$ cat src/rtl/uart_pkg.sv
// ---------------------------------------------------------------------------
// uart_pkg
// Shared definitions for the UART transmit and receive state machines:
// FSM state encoding, parity-mode encodings and the default oversample rate.
// No ports (package).
// ---------------------------------------------------------------------------
package uart_pkg;

   localparam int OVERSAMPLE_DEF = 16;

   typedef enum logic [2:0] {
      IDLE   = 3'd0,
      START  = 3'd1,
      DATA   = 3'd2,
      PARITY = 3'd3,
      STOP   = 3'd4
   } state_t;

   // 2'b11 is treated the same as PAR_NONE
   localparam logic [1:0] PAR_NONE = 2'b00;
   localparam logic [1:0] PAR_EVEN = 2'b01;
   localparam logic [1:0] PAR_ODD  = 2'b10;

   function automatic logic par_enabled(input logic [1:0] par);
      return (par == PAR_EVEN) || (par == PAR_ODD);
   endfunction

endpackage

$ cat src/rtl/rx_sync.sv
// ---------------------------------------------------------------------------
// rx_sync
// Multi-flop synchronizer for the asynchronous serial input. All flops reset
// to 1 so the line reads as idle while reset is asserted.
// Ports:
//   clk  - system clock
//   rst  - asynchronous active-low reset
//   d_i  - asynchronous input
//   q_o  - synchronized output (SYNC_STAGES clocks of latency)
// ---------------------------------------------------------------------------
module rx_sync #(
   parameter int SYNC_STAGES = 2
) (
   input  logic clk,
   input  logic rst,
   input  logic d_i,
   output logic q_o
);

   logic [SYNC_STAGES-1:0] sync_q;

   always_ff @(posedge clk or negedge rst) begin
      if (!rst) begin
         sync_q <= '1;
      end else begin
         sync_q <= {sync_q[SYNC_STAGES-2:0], d_i};
      end
   end

   assign q_o = sync_q[SYNC_STAGES-1];

endmodule

$ cat src/rtl/receiver_fsm.sv
// ---------------------------------------------------------------------------
// receiver_fsm
// UART receiver. Oversamples the synchronized serial line with bd_tick,
// samples every bit at mid-bit, checks parity and stop bits and emits one
// rx_done pulse per completed frame.
// Ports:
//   clk        - system clock, rising edge
//   rst        - asynchronous active-low reset
//   bd_tick    - one-clk oversample enable, OVERSAMPLE per bit
//   D_num      - 0: 7 data bits, 1: 8 data bits
//   S_num      - 0: 1 stop bit, 1: 2 stop bits
//   Par        - 00/11 none, 01 even, 10 odd
//   rx         - asynchronous serial line, idle high, LSB first
//   d_out      - last received byte (bit 7 is 0 in 7-bit mode)
//   rx_done    - one-clk pulse when a frame completes
//   parity_err - parity mismatch in the last frame
//   frame_err  - a stop bit sampled low in the last frame
//   is_active  - FSM not in IDLE
// ---------------------------------------------------------------------------
module receiver_fsm
   import uart_pkg::*;
#(
   parameter int OVERSAMPLE  = OVERSAMPLE_DEF,
   parameter int SYNC_STAGES = 2
) (
   input  logic       clk,
   input  logic       rst,
   input  logic       bd_tick,
   input  logic       D_num,
   input  logic       S_num,
   input  logic [1:0] Par,
   input  logic       rx,
   output logic [7:0] d_out,
   output logic       rx_done,
   output logic       parity_err,
   output logic       frame_err,
   output logic       is_active
);

   localparam int            CW   = $clog2(OVERSAMPLE);
   localparam logic [CW-1:0] HALF = CW'(OVERSAMPLE / 2 - 1);
   localparam logic [CW-1:0] LAST = CW'(OVERSAMPLE - 1);

   logic          rx_s;

   state_t        state_q, state_d;
   logic [CW-1:0] cnt_q, cnt_d;
   logic [2:0]    bit_q, bit_d;
   logic [7:0]    sh_q, sh_d;
   logic          dnum_q, dnum_d;
   logic          snum_q, snum_d;
   logic [1:0]    par_q, par_d;
   logic          perr_int_q, perr_int_d;
   logic          ferr_int_q, ferr_int_d;
   logic [7:0]    d_out_q, d_out_d;
   logic          rx_done_q, rx_done_d;
   logic          perr_q, perr_d;
   logic          ferr_q, ferr_d;

   logic [7:0]    data8;
   logic          data_xor;

   rx_sync #(
      .SYNC_STAGES(SYNC_STAGES)
   ) u_rx_sync (
      .clk (clk),
      .rst (rst),
      .d_i (rx),
      .q_o (rx_s)
   );

   // Bits are shifted in at the MSB, so a 7-bit frame ends up in [7:1] and
   // bit 0 still holds a stale bit; right-align and zero the top bit.
   assign data8    = dnum_q ? sh_q : {1'b0, sh_q[7:1]};
   assign data_xor = ^data8;

   always_comb begin
      state_d    = state_q;
      cnt_d      = cnt_q;
      bit_d      = bit_q;
      sh_d       = sh_q;
      dnum_d     = dnum_q;
      snum_d     = snum_q;
      par_d      = par_q;
      perr_int_d = perr_int_q;
      ferr_int_d = ferr_int_q;
      d_out_d    = d_out_q;
      perr_d     = perr_q;
      ferr_d     = ferr_q;
      rx_done_d  = 1'b0;

      if (bd_tick) begin
         case (state_q)
            IDLE: begin
               if (!rx_s) begin
                  // Frame configuration is frozen here for the whole frame
                  state_d    = START;
                  cnt_d      = '0;
                  dnum_d     = D_num;
                  snum_d     = S_num;
                  par_d      = Par;
                  perr_int_d = 1'b0;
                  ferr_int_d = 1'b0;
               end
            end

            START: begin
               if (cnt_q == HALF) begin
                  if (rx_s) begin
                     state_d = IDLE;   // glitch, not a real start bit
                  end else begin
                     state_d = DATA;
                     cnt_d   = '0;
                     bit_d   = '0;
                  end
               end else begin
                  cnt_d = cnt_q + 1'b1;
               end
            end

            DATA: begin
               if (cnt_q == LAST) begin
                  sh_d  = {rx_s, sh_q[7:1]};
                  cnt_d = '0;
                  if (bit_q == (dnum_q ? 3'd7 : 3'd6)) begin
                     bit_d   = '0;
                     state_d = par_enabled(par_q) ? PARITY : STOP;
                  end else begin
                     bit_d = bit_q + 3'd1;
                  end
               end else begin
                  cnt_d = cnt_q + 1'b1;
               end
            end

            PARITY: begin
               if (cnt_q == LAST) begin
                  cnt_d      = '0;
                  bit_d      = '0;
                  state_d    = STOP;
                  perr_int_d = (par_q == PAR_EVEN) ? (data_xor ^ rx_s)
                                                   : ~(data_xor ^ rx_s);
               end else begin
                  cnt_d = cnt_q + 1'b1;
               end
            end

            STOP: begin
               if (cnt_q == LAST) begin
                  cnt_d = '0;
                  // bit_q marks whether the first of two stop bits is done
                  if (snum_q && (bit_q == 3'd0)) begin
                     bit_d      = 3'd1;
                     ferr_int_d = ferr_int_q | ~rx_s;
                  end else begin
                     // Leave at mid-stop so a back-to-back start is caught
                     state_d   = IDLE;
                     bit_d     = '0;
                     d_out_d   = data8;
                     perr_d    = perr_int_q;
                     ferr_d    = ferr_int_q | ~rx_s;
                     rx_done_d = 1'b1;
                  end
               end else begin
                  cnt_d = cnt_q + 1'b1;
               end
            end

            default: begin
               state_d = IDLE;
            end
         endcase
      end
   end

   always_ff @(posedge clk or negedge rst) begin
      if (!rst) begin
         state_q    <= IDLE;
         cnt_q      <= '0;
         bit_q      <= '0;
         sh_q       <= '0;
         dnum_q     <= 1'b0;
         snum_q     <= 1'b0;
         par_q      <= PAR_NONE;
         perr_int_q <= 1'b0;
         ferr_int_q <= 1'b0;
         d_out_q    <= '0;
         rx_done_q  <= 1'b0;
         perr_q     <= 1'b0;
         ferr_q     <= 1'b0;
      end else begin
         state_q    <= state_d;
         cnt_q      <= cnt_d;
         bit_q      <= bit_d;
         sh_q       <= sh_d;
         dnum_q     <= dnum_d;
         snum_q     <= snum_d;
         par_q      <= par_d;
         perr_int_q <= perr_int_d;
         ferr_int_q <= ferr_int_d;
         d_out_q    <= d_out_d;
         rx_done_q  <= rx_done_d;
         perr_q     <= perr_d;
         ferr_q     <= ferr_d;
      end
   end

   assign d_out      = d_out_q;
   assign rx_done    = rx_done_q;
   assign parity_err = perr_q;
   assign frame_err  = ferr_q;
   assign is_active  = (state_q != IDLE);

endmodule

$ cat config.mk
export PLATFORM = ihp-sg13g2
export DESIGN_NAME = receiver_fsm
export DESIGN_NICKNAME = d
export VERILOG_FILES = /design/src/rtl/uart_pkg.sv /design/src/rtl/rx_sync.sv /design/src/rtl/receiver_fsm.sv
export SDC_FILE = /design/constraint.sdc
export NUM_CORES = 1
export LEC_CHECK = 0
export BUFFER_PORTS_ARGS = -buffer_cell sg13g2_buf_4
export CORE_UTILIZATION = 50
export DETAILED_ROUTE_END_ITERATION = 8
export GPL_ROUTABILITY_DRIVEN = 0
export PLACE_DENSITY = 0.71
export SYNTH_ARGS = -nofsm -noshare
export SYNTH_HDL_FRONTEND = slang
export SYNTH_HIERARCHICAL = 1
export SYNTH_SLANG_ARGS = --single-unit
export TNS_END_PERCENT = 1
$ cat constraint.sdc
create_clock -name clk -period 1.4 [get_ports clk]
set_input_delay 0.07 -clock clk [delete_from_list [all_inputs] [get_ports clk]]
set_output_delay 0.07 -clock clk [all_outputs]
set_load 0.02 [all_outputs]
# Word level (Yosys, flattened, before mapping)
# Cells that the tools add are included.
[totals] ff_bits=37 elab_cells=93
[op_classes] reduce_logical=19 muxes=35 eq_ne=18 bitwise=5 n_addsub=2
[op_table] op="3-bit 2-to-1 mux" count=14
[op_table] op="2-bit != test, second input constant" count=9
[op_table] op="3-bit one-hot mux with 5 select lines" count=1
[op_table] op="4-bit 2-to-1 mux" count=3
[op_table] op="3-bit one-hot mux with 4 select lines" count=1
[op_table] op="4-bit one-hot mux with 3 select lines" count=1
[op_table] op="1-bit 2-to-1 mux" count=11
[op_table] op="8-bit 2-to-1 mux" count=1
[op_table] op="4-bit AND reduction" count=2
[op_table] op="8-bit AND reduction" count=1
[op_table] op="8-bit parity" count=1
[op_table] op="7-bit AND reduction" count=1
[op_table] op="3-bit by 2-bit == test with 1-bit output, second input constant" count=2
[op_table] op="3-bit logical NOT" count=2
[op_table] op="3-bit AND reduction" count=2
[op_table] op="3-bit nonzero test" count=2
[op_table] op="5-bit AND reduction" count=1
[op_table] op="4-bit by 1-bit adder with 4-bit output, second input constant" count=1
[op_table] op="4-bit by 3-bit == test with 1-bit output, second input constant" count=1
[op_table] op="4-bit == test, second input constant" count=1
[op_table] op="1-bit one-hot mux with 2 select lines" count=2
[op_table] op="2-bit nonzero test" count=2
[op_table] op="4-bit nonzero test" count=1
[op_table] op="3-bit by 1-bit adder with 3-bit output, second input constant" count=1
[op_table] op="13 further kinds" count=15

# Depth between registers and ports, before layout
# Gate-level depths: netlist (run 1).
[logic_depth] depth_word=7 mapped_depth=7 mapped_depth_nobuf=6

# Cells and area by module
# The synthesis (run 1) kept the hierarchy.
[modules_own_cells] mod="receiver_fsm" area_each_um2=3528.9 instances=1 cells_per_inst=211 seq_area_each_um2=1714.6
[modules_own_cells] mod="rx_sync" area_each_um2=112.5 instances=1 cells_per_inst=4 seq_area_each_um2=98.0

# Least setup slack after synthesis (run 1)
# Ideal clock, no wire load.
[synth_path] path_kind="register -> register" start="register cnt_q[1]" end="register ferr_q, in the netlist frame_err" setup_slack_ns=0.320 arrival_time_ns=0.954 setup_ns=0.126 required_time_ns=1.274 path_stages_with_launch=7 cell_sequence="dfrbpq_1 > and4_1 > nand2_2 > nor3_2 > buf_8 > o21ai_1 > o21ai_1"
[synth_between] elab_chain_cells=2
[synth_rtl] element="from (decl)" line="receiver_fsm.sv:47" text="logic [CW-1:0] cnt_q, cnt_d;"
[synth_rtl] element="from (signal assigned)" line="receiver_fsm.sv:193" text="cnt_q <= cnt_d;"
[synth_rtl] element="4-bit == test" line="receiver_fsm.sv:149" text="if (cnt_q == LAST) begin"
[synth_rtl] element="4-bit AND reduction (no line)"
[synth_rtl] element="to (signal assigned)" line="receiver_fsm.sv:204" text="ferr_q <= ferr_d;"
[synth_rtl] element="to (decl)" line="receiver_fsm.sv:58" text="logic ferr_q, ferr_d;"
# No other way between the ends.
# A chain may end at the register's enable or synchronous reset.

# Worst setup path after layout (run 1)
[layout_path] start="register state_q[1]" end="register d_out_q[3], in the netlist d_out[3]"
[layout_between] elab_chain_cells=2
[layout_rtl] element="from (decl)" line="receiver_fsm.sv:46" text="state_t state_q, state_d;"
[layout_rtl] element="from (signal assigned)" line="receiver_fsm.sv:192" text="state_q <= state_d;"
[layout_rtl] element="3-bit == test" line="receiver_fsm.sv:93" text="case (state_q)"
[layout_rtl] element="4-bit AND reduction (no line)"
[layout_rtl] element="to (signal assigned)" line="receiver_fsm.sv:201" text="d_out_q <= d_out_d;"
[layout_rtl] element="to (decl)" line="receiver_fsm.sv:55" text="logic [7:0] d_out_q, d_out_d;"
# No other way between the ends.

==> results of run 1 <==
-- cells in the mapped netlist --
cell,n,share of area (%)
a21o_1,1,0.35
a21oi_1,25,6.2
a22oi_1,3,0.89
and2_1,8,2.0
and3_1,2,0.70
and4_1,2,0.80
buf_1,3,0.60
buf_2,2,0.50
buf_4,1,0.40
buf_8,2,1.3
dfrbpq_1,37,50
inv_1,15,2.2
inv_2,2,0.40
mux2_1,15,7.5
mux2_2,2,1.1
nand2_1,11,2.2
nand2_2,2,0.60
nand2b_1,5,1.2
nand3_1,6,1.5
nand4_1,9,2.7
nor2_1,14,2.8
nor2b_1,7,1.7
nor3_1,5,1.2
nor3_2,2,0.90
o21ai_1,19,4.7
or2_1,2,0.50
or3_1,1,0.35
or4_1,1,0.40
xnor2_1,8,3.2
xor2_1,3,1.2
-- per-layer routing --
| layer | global-route usage (%) | vias to the layer above | share of wire [%] |
|---|---|---|---|
| Metal1 | - | 856 | - |
| Metal2 | 15.14 | 725 | 48 |
| Metal3 | 9.882 | 55 | 47 |
| Metal4 | 0.06598 | 0 | 4.6 |
| Metal5 | 0 | - | 0 |
-- per-stage QoR --
stage | area [sq um] | hold WS (ps)
2_1_floorplan | 3642 | 117.8
3_3_place_gp | 3970 | 186.4
3_5_place_dp | 3970 | 188.5
4_1_cts | 4133 | 28.44
5_1_grt | 4133 | 16.98
6_report | 4133 | 40.51
-- final timing paths --
kind | from | endpoint | slack [ps] | cells past startpoint
max | state_q[1] | d_out[3] | 180 | 8
min | rst | d_out[0] | 40 | 1
max reg2reg | state_q[1] | d_out[3] | 180 | 8
min reg2reg | u_rx_sync/sync_q[0] | u_rx_sync/sync_q[1] | 200 | 0
max in group asynchronous | rst | bit_q[1] | 900 | 3
min in group clk | Par[0] | par_q[0] | 40 | 2
-- repair_timing --
action / in CTS / in global routing
hold buffers: 1 / 0
hold endpoints to repair: 1 / 0
gates resized for setup: 0 / 0
-- critical path, stage by stage, from the launching register on --
cell	delay, ps
dfrbpq_1	240
buf_2	130
nor2b_1	130
nand2_2	110
nor3_2	90
buf_2	140
buf_2	130
nor2_1	40
a21oi_1	80
-- power groups by stage --
stage / Clock, mW / Combinational [mW] / Sequential, mW
after global routing: 0.535 / 1.15 / 2.12
after global placement: 0 / 1.03 / 2.09
final: 0.481 / 1.04 / 2.09
after floorplan: 0 / 0.799 / 2.04
after detailed placement: 0 / 1.03 / 2.10
after CTS: 0.497 / 1.04 / 2.09
-- logic make-up (layout without fill, tap and decap cells) --
group           count (synthesis)  after routing
buf+inv                        25             69
simple gates                   77             77
mux                            17             17
xor+xnor                       11             11
compound gates                 48             48
flops                          37             37
-- sequential cells by signal, summed over array words and instances (netlist names) --
signal,flops
par_q,2
ferr_int_q,1
rx_done,1
frame_err,1
snum_q,1
parity_err,1
d_out,8
bit_q,3
perr_int_q,1
sh_q,8
dnum_q,1
u_rx_sync/sync_q,2
cnt_q,4
state_q,3
-- cell type report --
type / instances / area, sq um / area share [%]
flip-flops and latches: 37 / 1813 / 43.85
multi-input cells: 153 / 1631 / 39.46
repair buffers: 40 / 446.3 / 10.80
clock buffers: 9 / 130.6 / 3.161
inverters: 17 / 96.16 / 2.327
clock inverters: 3 / 16.33 / 0.3951
==> impl_metrics.ini, run 1 <==
[worst_setup_path]
worstPathArrival_ps = 1310
critPathKind = register to register
required_ps = 1490
cp_max_fo = 8
worstSetupEndpointType = register
start_kind = register

[timing]
setup_viol_count_final = 0
hold_viol_final = 0
worstMarginPinSlew_ps = 244.4
drv_fanout = 0
rsz0062_at_grt = false
fin_crit_sh_pct = 87.17
finClkSkew_ps = 7.441
max_slew_margin_pct = 90.25
timing.setup.tns_ps = 0
setup_ws_ps = 179.6
fin_crit_ps = 1220
fmax_mhz = 819.4
slew_violations = 0

[grt]
overflow = 0
grt_util_all_layers_pct = 6.120
grt_pass1_vias = 1682
grt_antenna_before_repair = 0
grt_start_max_net_pins = 9
grt_pass1_wl_microns = 9856

[floorplanning]
fp.dieW_microns = 120.3
core_area_sq_um = 7065
placementRows = 22
nWellTaps = 0
pin_count = 20
initial_core_util_pct = 51.54
dieArea_sq_um = 14480
die_h_microns = 120.3

[min_path]
hold_path.class = primary input to asynchronous set/reset pin

[power]
swShare_pct = 28.01
p_int_mw = 2.599
p_clk_share_pct = 13.3
cellPowerDensity_nw_per_um2 = 873.4
p_seq_share_pct = 57.8
switching_power_mw = 1.011
power_mw = 3.610
combPwrFrac_pct = 28.8
ir_drop_v = 0.006405
p_leak_nw = 204.3

[drt]
drt_wl_total_microns = 5853
wl_metal3_microns = 2772
ant_nets = 0
wire_per_inst_microns = 22.60
drc_errors = 0
drtIter0Drc = 87
firstDrtPassIters = 4
wl_metal4_microns = 271
via_per_inst = 6.317
wl_metal2_microns = 2808
vias = 1636

[synthesis]
synth_comb_area_leader = simple AND/OR/NAND/NOR gates
ys.warnings.count = 4
muxShareOfSynthArea_pct = 8.570
synth_compound_area_share_pct = 12.20
syn-num-nets = 223
netlist-cell-type-count = 30
netlist_area_sq_um = 3642
yosys.area_share.xor_xnor_pct = 4.385
ys_ff_latch = 37
synthSimpleGateAreaFrac_pct = 19.63
ys_seq_area_share_pct = 49.78
avgSynthCellArea_sq_um = 16.94
netlist_instances = 215

[placement]
dp_hpwl_microns = 4441
port_buffers = 19
pre_cts_slack_ps = 203.0
placed_cells = 246

[cts]
cts.clk_slew.worst_paths_ps = 50
cts_root_buf = buf_4
htree_levels = 3
postCtsSetupBuffers = 0
clk_path_buf_depth = 2
cts_buffers = 9
cts_tree = done
clock_latency_ps = 220
cts.sinks = 37

[final_layout]
diodes = 0
instances_no_fill = 259
post-route-util_pct = 58.50
layout_common_cells = dfrbpq_1 (37), buf_4 (28), a21oi_1 (25)
finalNetCount = 266
n_fill_cell = 380
drive_gt1_share_pct = 15.83
syn_to_final_growth_pct = 13.50
layout_commonest_cell = dfrbpq_1

[outcome]
run_status = finished clean

[flow_run]
drv_cap = 0
Note: power is estimated with default switching activity, not from simulation.
==> run 2, diff against run 1 <==
- clock period: 1.4 -> 1.2 ns (I/O delays scaled with it)
==> run 2 against run 1 <==
Compared with the run above: worst hold slack lost 13 ps; final cell count is 4.2% higher; critical path depth decreased by 3; register-to-register slack lost 100 ps.
==> impl_metrics.ini, run 2 (synthesis results as in run 1) <==
[cts]
cts_buffers = 9
cts_root_buf = buf_4
cts.clk_slew.worst_paths_ps = 40
cts.sinks = 37
clock_latency_ps = 220
cts_tree = done
htree_levels = 3
clk_path_buf_depth = 2

[timing]
timing.setup.tns_ps = 0
fin_crit_sh_pct = 93.61
worstMarginPinSlew_ps = 241.0
fin_crit_ps = 1123
fmax_mhz = 890.2
setup_viol_count_final = 0
setup_ws_ps = 76.71
slew_violations = 0
rsz0062_at_grt = false
hold_viol_final = 0
max_slew_margin_pct = 90.39
finClkSkew_ps = 5.337
drv_fanout = 0

[floorplanning]
placementRows = 22
initial_core_util_pct = 51.54
die_h_microns = 120.3
core_area_sq_um = 7065
nWellTaps = 0
pin_count = 20
fp.dieW_microns = 120.3
dieArea_sq_um = 14480

[final_layout]
drive_gt1_share_pct = 18.52
multi_input_comb_area_sq_um = 1651
finalNetCount = 277
layout_commonest_cell = dfrbpq_1
syn_to_final_growth_pct = 17.04
n_fill_cell = 372
seq_area_sq_um = 1816
diodes = 0
instances_no_fill = 270
layout_common_cells = dfrbpq_1 (35), buf_4 (29), a21oi_1 (24)

[worst_setup_path]
critPathKind = register to register
worstPathArrival_ps = 1230
worstSetupEndpointType = register
start_kind = register
cp_max_fo = 5
cp_num_buf_inv = 1
cp_top_family = simple AND/OR/NAND/NOR gates
max_stage_delay_ps = 240
required_ps = 1300
path_cells = and4_1, nand2_2, nor3_2, buf_1, mux2_2
cp_slowest_cell = and4_1

[grt]
grt_pass1_wl_microns = 10390
grt_pass1_vias = 1716
grt_antenna_before_repair = 0
grt_util_all_layers_pct = 6.621
overflow = 0
grt_start_max_net_pins = 9

[flow_run]
drv_cap = 0

[placement]
dp_hpwl_microns = 4841
placed_cells = 256
port_buffers = 19
pre_cts_slack_ps = 7.317

[drt]
drtIter0Drc = 108
ant_nets = 0
vias = 1684
wire_per_inst_microns = 23.74
via_per_inst = 6.237
drt_wl_total_microns = 6411
firstDrtPassIters = 4
drc_errors = 0

[power]
p_leak_nw = 197.5
cellPowerDensity_nw_per_um2 = 1011
ir_drop_v = 0.006355

[outcome]
run_status = finished clean

[min_path]
hold_path.class = primary input to register
run 2: final timing paths:
path                                     start                  end  slack (ps)  cells past startpoint
max                                   cnt_q[2]             d_out[0]          80                      5
min                                      S_num               snum_q          30                      2
max reg2reg                           cnt_q[2]             d_out[0]          80                      5
min reg2reg                u_rx_sync/sync_q[0]  u_rx_sync/sync_q[1]         200                      0
max in group asynchronous                  rst             bit_q[2]         790                      3
min in group asynchronous                  rst               snum_q          50                      1
run 2: worst register-to-register path, stage by stage, from the launching register on:
cell,delay [ps]
dfrbpq_1,230
and4_1,240
nand2_2,80
nor3_2,110
buf_1,150
mux2_2,200
run 2: area by class of cell:
cell class	instances	share of cell area, %
repair buffers	51	12.94
inverters	17	2.256
multi-input cells	153	38.74
flip-flops and latches	37	42.61
clock inverters	3	0.3831
clock buffers	9	3.065
run 2: power breakdown:
group	total, mW	internal (mW)	switching (mW)
Sequential	2.40	2.17	0.237
Clock	0.563	0.282	0.281
Combinational	1.34	0.634	0.710
run 2: layer usage:
metal	part of all wire [%]	wire, microns	global-route usage (%)	vias to the layer above
Metal5	0.34	22	0	-
Metal4	4.5	286	0	4
Metal3	46	2962	10.86	55
Metal2	49	3141	16.23	746
Metal1	-	-	-	879
run 2: per-stage QoR:
stage	power [mW]	hold slack (ps)	cell area, sq um	util (%)
after CTS	4.294	14.38	4228	59.84
after global routing	4.556	5.378	4262	60.32
after global placement	3.688	181.2	4057	57.42
after floorplan	3.311	107.8	3642	-
final	4.310	27.82	4262	60.32
after detailed placement	3.719	182.3	4057	57.42
run 2: repair_timing:
item / in CTS / in global routing
gates resized for setup: 1 / 8
hold endpoints to repair: 1 / 0
hold buffers: 1 / 0
pin swaps: 0 / 1
setup endpoints to repair: 1 / 20
setup buffers: 0 / 1
==> run 3, diff against run 2 <==
- CAP_MARGIN: not set -> 40
- CELL_PAD_IN_SITES_DETAIL_PLACEMENT: not set -> 1
- CELL_PAD_IN_SITES_GLOBAL_PLACEMENT: not set -> 1
- CORE_UTILIZATION: 50 -> 47
- PLACE_DENSITY: 0.71 -> 0.8
==> run 3 against run 2 <==
Compared with the run above: design area decreased by 0.77%; clock skew increased by 0.80 ps; via count decreased by 0.53%; largest power group unchanged.
==> impl_metrics.ini, run 3 (synthesis results as in run 1) <==
[outcome]
run_status = finished clean

[timing]
slew_violations = 0
drv_fanout = 0
max_slew_margin_pct = 90.57
fin_crit_sh_pct = 94.41
worstMarginPinSlew_ps = 236.5
hold_ws_ps = 30.36
timing.setup.tns_ps = 0
fmax_mhz = 882.7
finClkSkew_ps = 6.140
rsz0062_at_grt = true
fin_crit_ps = 1133
hold_viol_final = 0
setup_viol_count_final = 0

[drt]
drtIter0Drc = 108
wire_per_inst_microns = 25.56
vias = 1675
firstDrtPassIters = 4
via_per_inst = 6.273
ant_nets = 0
drt_wl_total_microns = 6824
drc_errors = 0

[grt]
grt_start_max_net_pins = 9
grt_pass1_wl_microns = 11290
use_metal2_pct = 16.72
gr-usage-metal4_pct = 0
grt_pass1_vias = 1811
grt_util_all_layers_pct = 6.541
busiest_layer = Metal2
grtUsagemetal3_pct = 10.25
overflow = 0
grt_antenna_before_repair = 0

[final_layout]
post-route-util_pct = 58.22
multi_input_comb_area_sq_um = 1649
instances_no_fill = 267
diodes = 0
drive_gt1_share_pct = 17.98
design_area_sq_um = 4229
layout_commonest_cell = dfrbpq_1
syn_to_final_growth_pct = 16.14
n_fill_cell = 491
layout_common_cells = dfrbpq_1 (33), buf_4 (28), a21oi_1 (24), buf_1 (24), o21ai_1 (19)
seq_area_sq_um = 1820
finalNetCount = 274

[placement]
place_area_sq_um = 4039
placed_cells = 254
port_buffers = 19
dp_hpwl_microns = 5300

[power]
cellPowerDensity_nw_per_um2 = 1020
ir_drop_v = 0.004221
p_leak_nw = 183.0

[worst_setup_path]
required_ps = 1290
critPathKind = register to register
regToRegSetupSlack_ps = 70
path_cells = and4_2, nand2_2, nor3_2, buf_8, buf_1, nor2_1, a21oi_1
worstSetupEndpointType = register
max_stage_delay_ps = 230
cp_top_family = simple AND/OR/NAND/NOR gates
start_kind = register
cp_num_buf_inv = 2
cp_max_fo = 8
cp_slowest_cell = dfrbpq_1
worstPathArrival_ps = 1220

[cts]
postCtsSetupBuffers = 0
clk_path_buf_depth = 2
cts.sinks = 37
cts.clk_slew.worst_paths_ps = 40
cts_tree = done
cts_root_buf = buf_4
clock_latency_ps = 220
htree_levels = 3
cts_buffers = 9

[floorplanning]
nWellTaps = 0
die_h_microns = 123.0
placementRows = 22
core_area_sq_um = 7265
fp.dieW_microns = 123.0
dieArea_sq_um = 15130
pin_count = 20
initial_core_util_pct = 50.12

[min_path]
hold_path.class = primary input to register

[flow_run]
drv_cap = 0
-- run 3: cell types whose count changed in the layout (fill, tap and decap cells not counted), sizes merged --
| cell | delta |
|---|---|
| buf | -3 |
-- run 3: power by group --
| part | switching, mW | internal, mW |
|---|---|---|
| clock network | 0.278 | 0.282 |
| registers | 0.265 | 2.17 |
| logic | 0.693 | 0.621 |
-- run 3: final timing paths --
check / startpoint / endpoint / depth (start not counted)
worst max-delay path: cnt_q[3] / d_out[2] / 7
worst min-delay path: D_num / dnum_q / 2
worst max register to register: cnt_q[3] / d_out[2] / 7
worst min register to register: u_rx_sync/sync_q[0] / u_rx_sync/sync_q[1] / 0
max in group asynchronous: rst / snum_q / 2
min in group asynchronous: rst / sh_q[3] / 1
-- run 3: what timing repair did --
item / 4_1_cts / 5_1_grt
endpoints found under the setup margin: 1 / 17
hold endpoints to repair: 1 / 0
gates resized for setup: 1 / 8
hold buffers: 1 / 0
-- run 3: cell type report --
class | count | share of cell area (%)
clock buffer | 9 | 3.089
timing repair buffer | 48 | 12.23
multi-input combinational | 153 | 39.00
sequential | 37 | 43.03
inverter | 17 | 2.274
clock inverter | 3 | 0.3861
-- run 3: routing by layer --
layer	part of all wire, %	vias to the layer above	routed length [microns]
Metal2	54	770	3681
Metal1	-	878	-
Metal3	44	27	2998
Metal5	0	-	0
Metal4	2.1	0	144
-- run 3: stage by stage --
step | total power, mW | worst slack [ps]
after floorplan | 3.311 | 120.0
after global placement | 3.672 | 62.86
after detailed placement | 3.728 | -22.96
after CTS | 4.312 | 19.63
after global routing | 4.565 | -18.57
final | 4.313 | 67.09
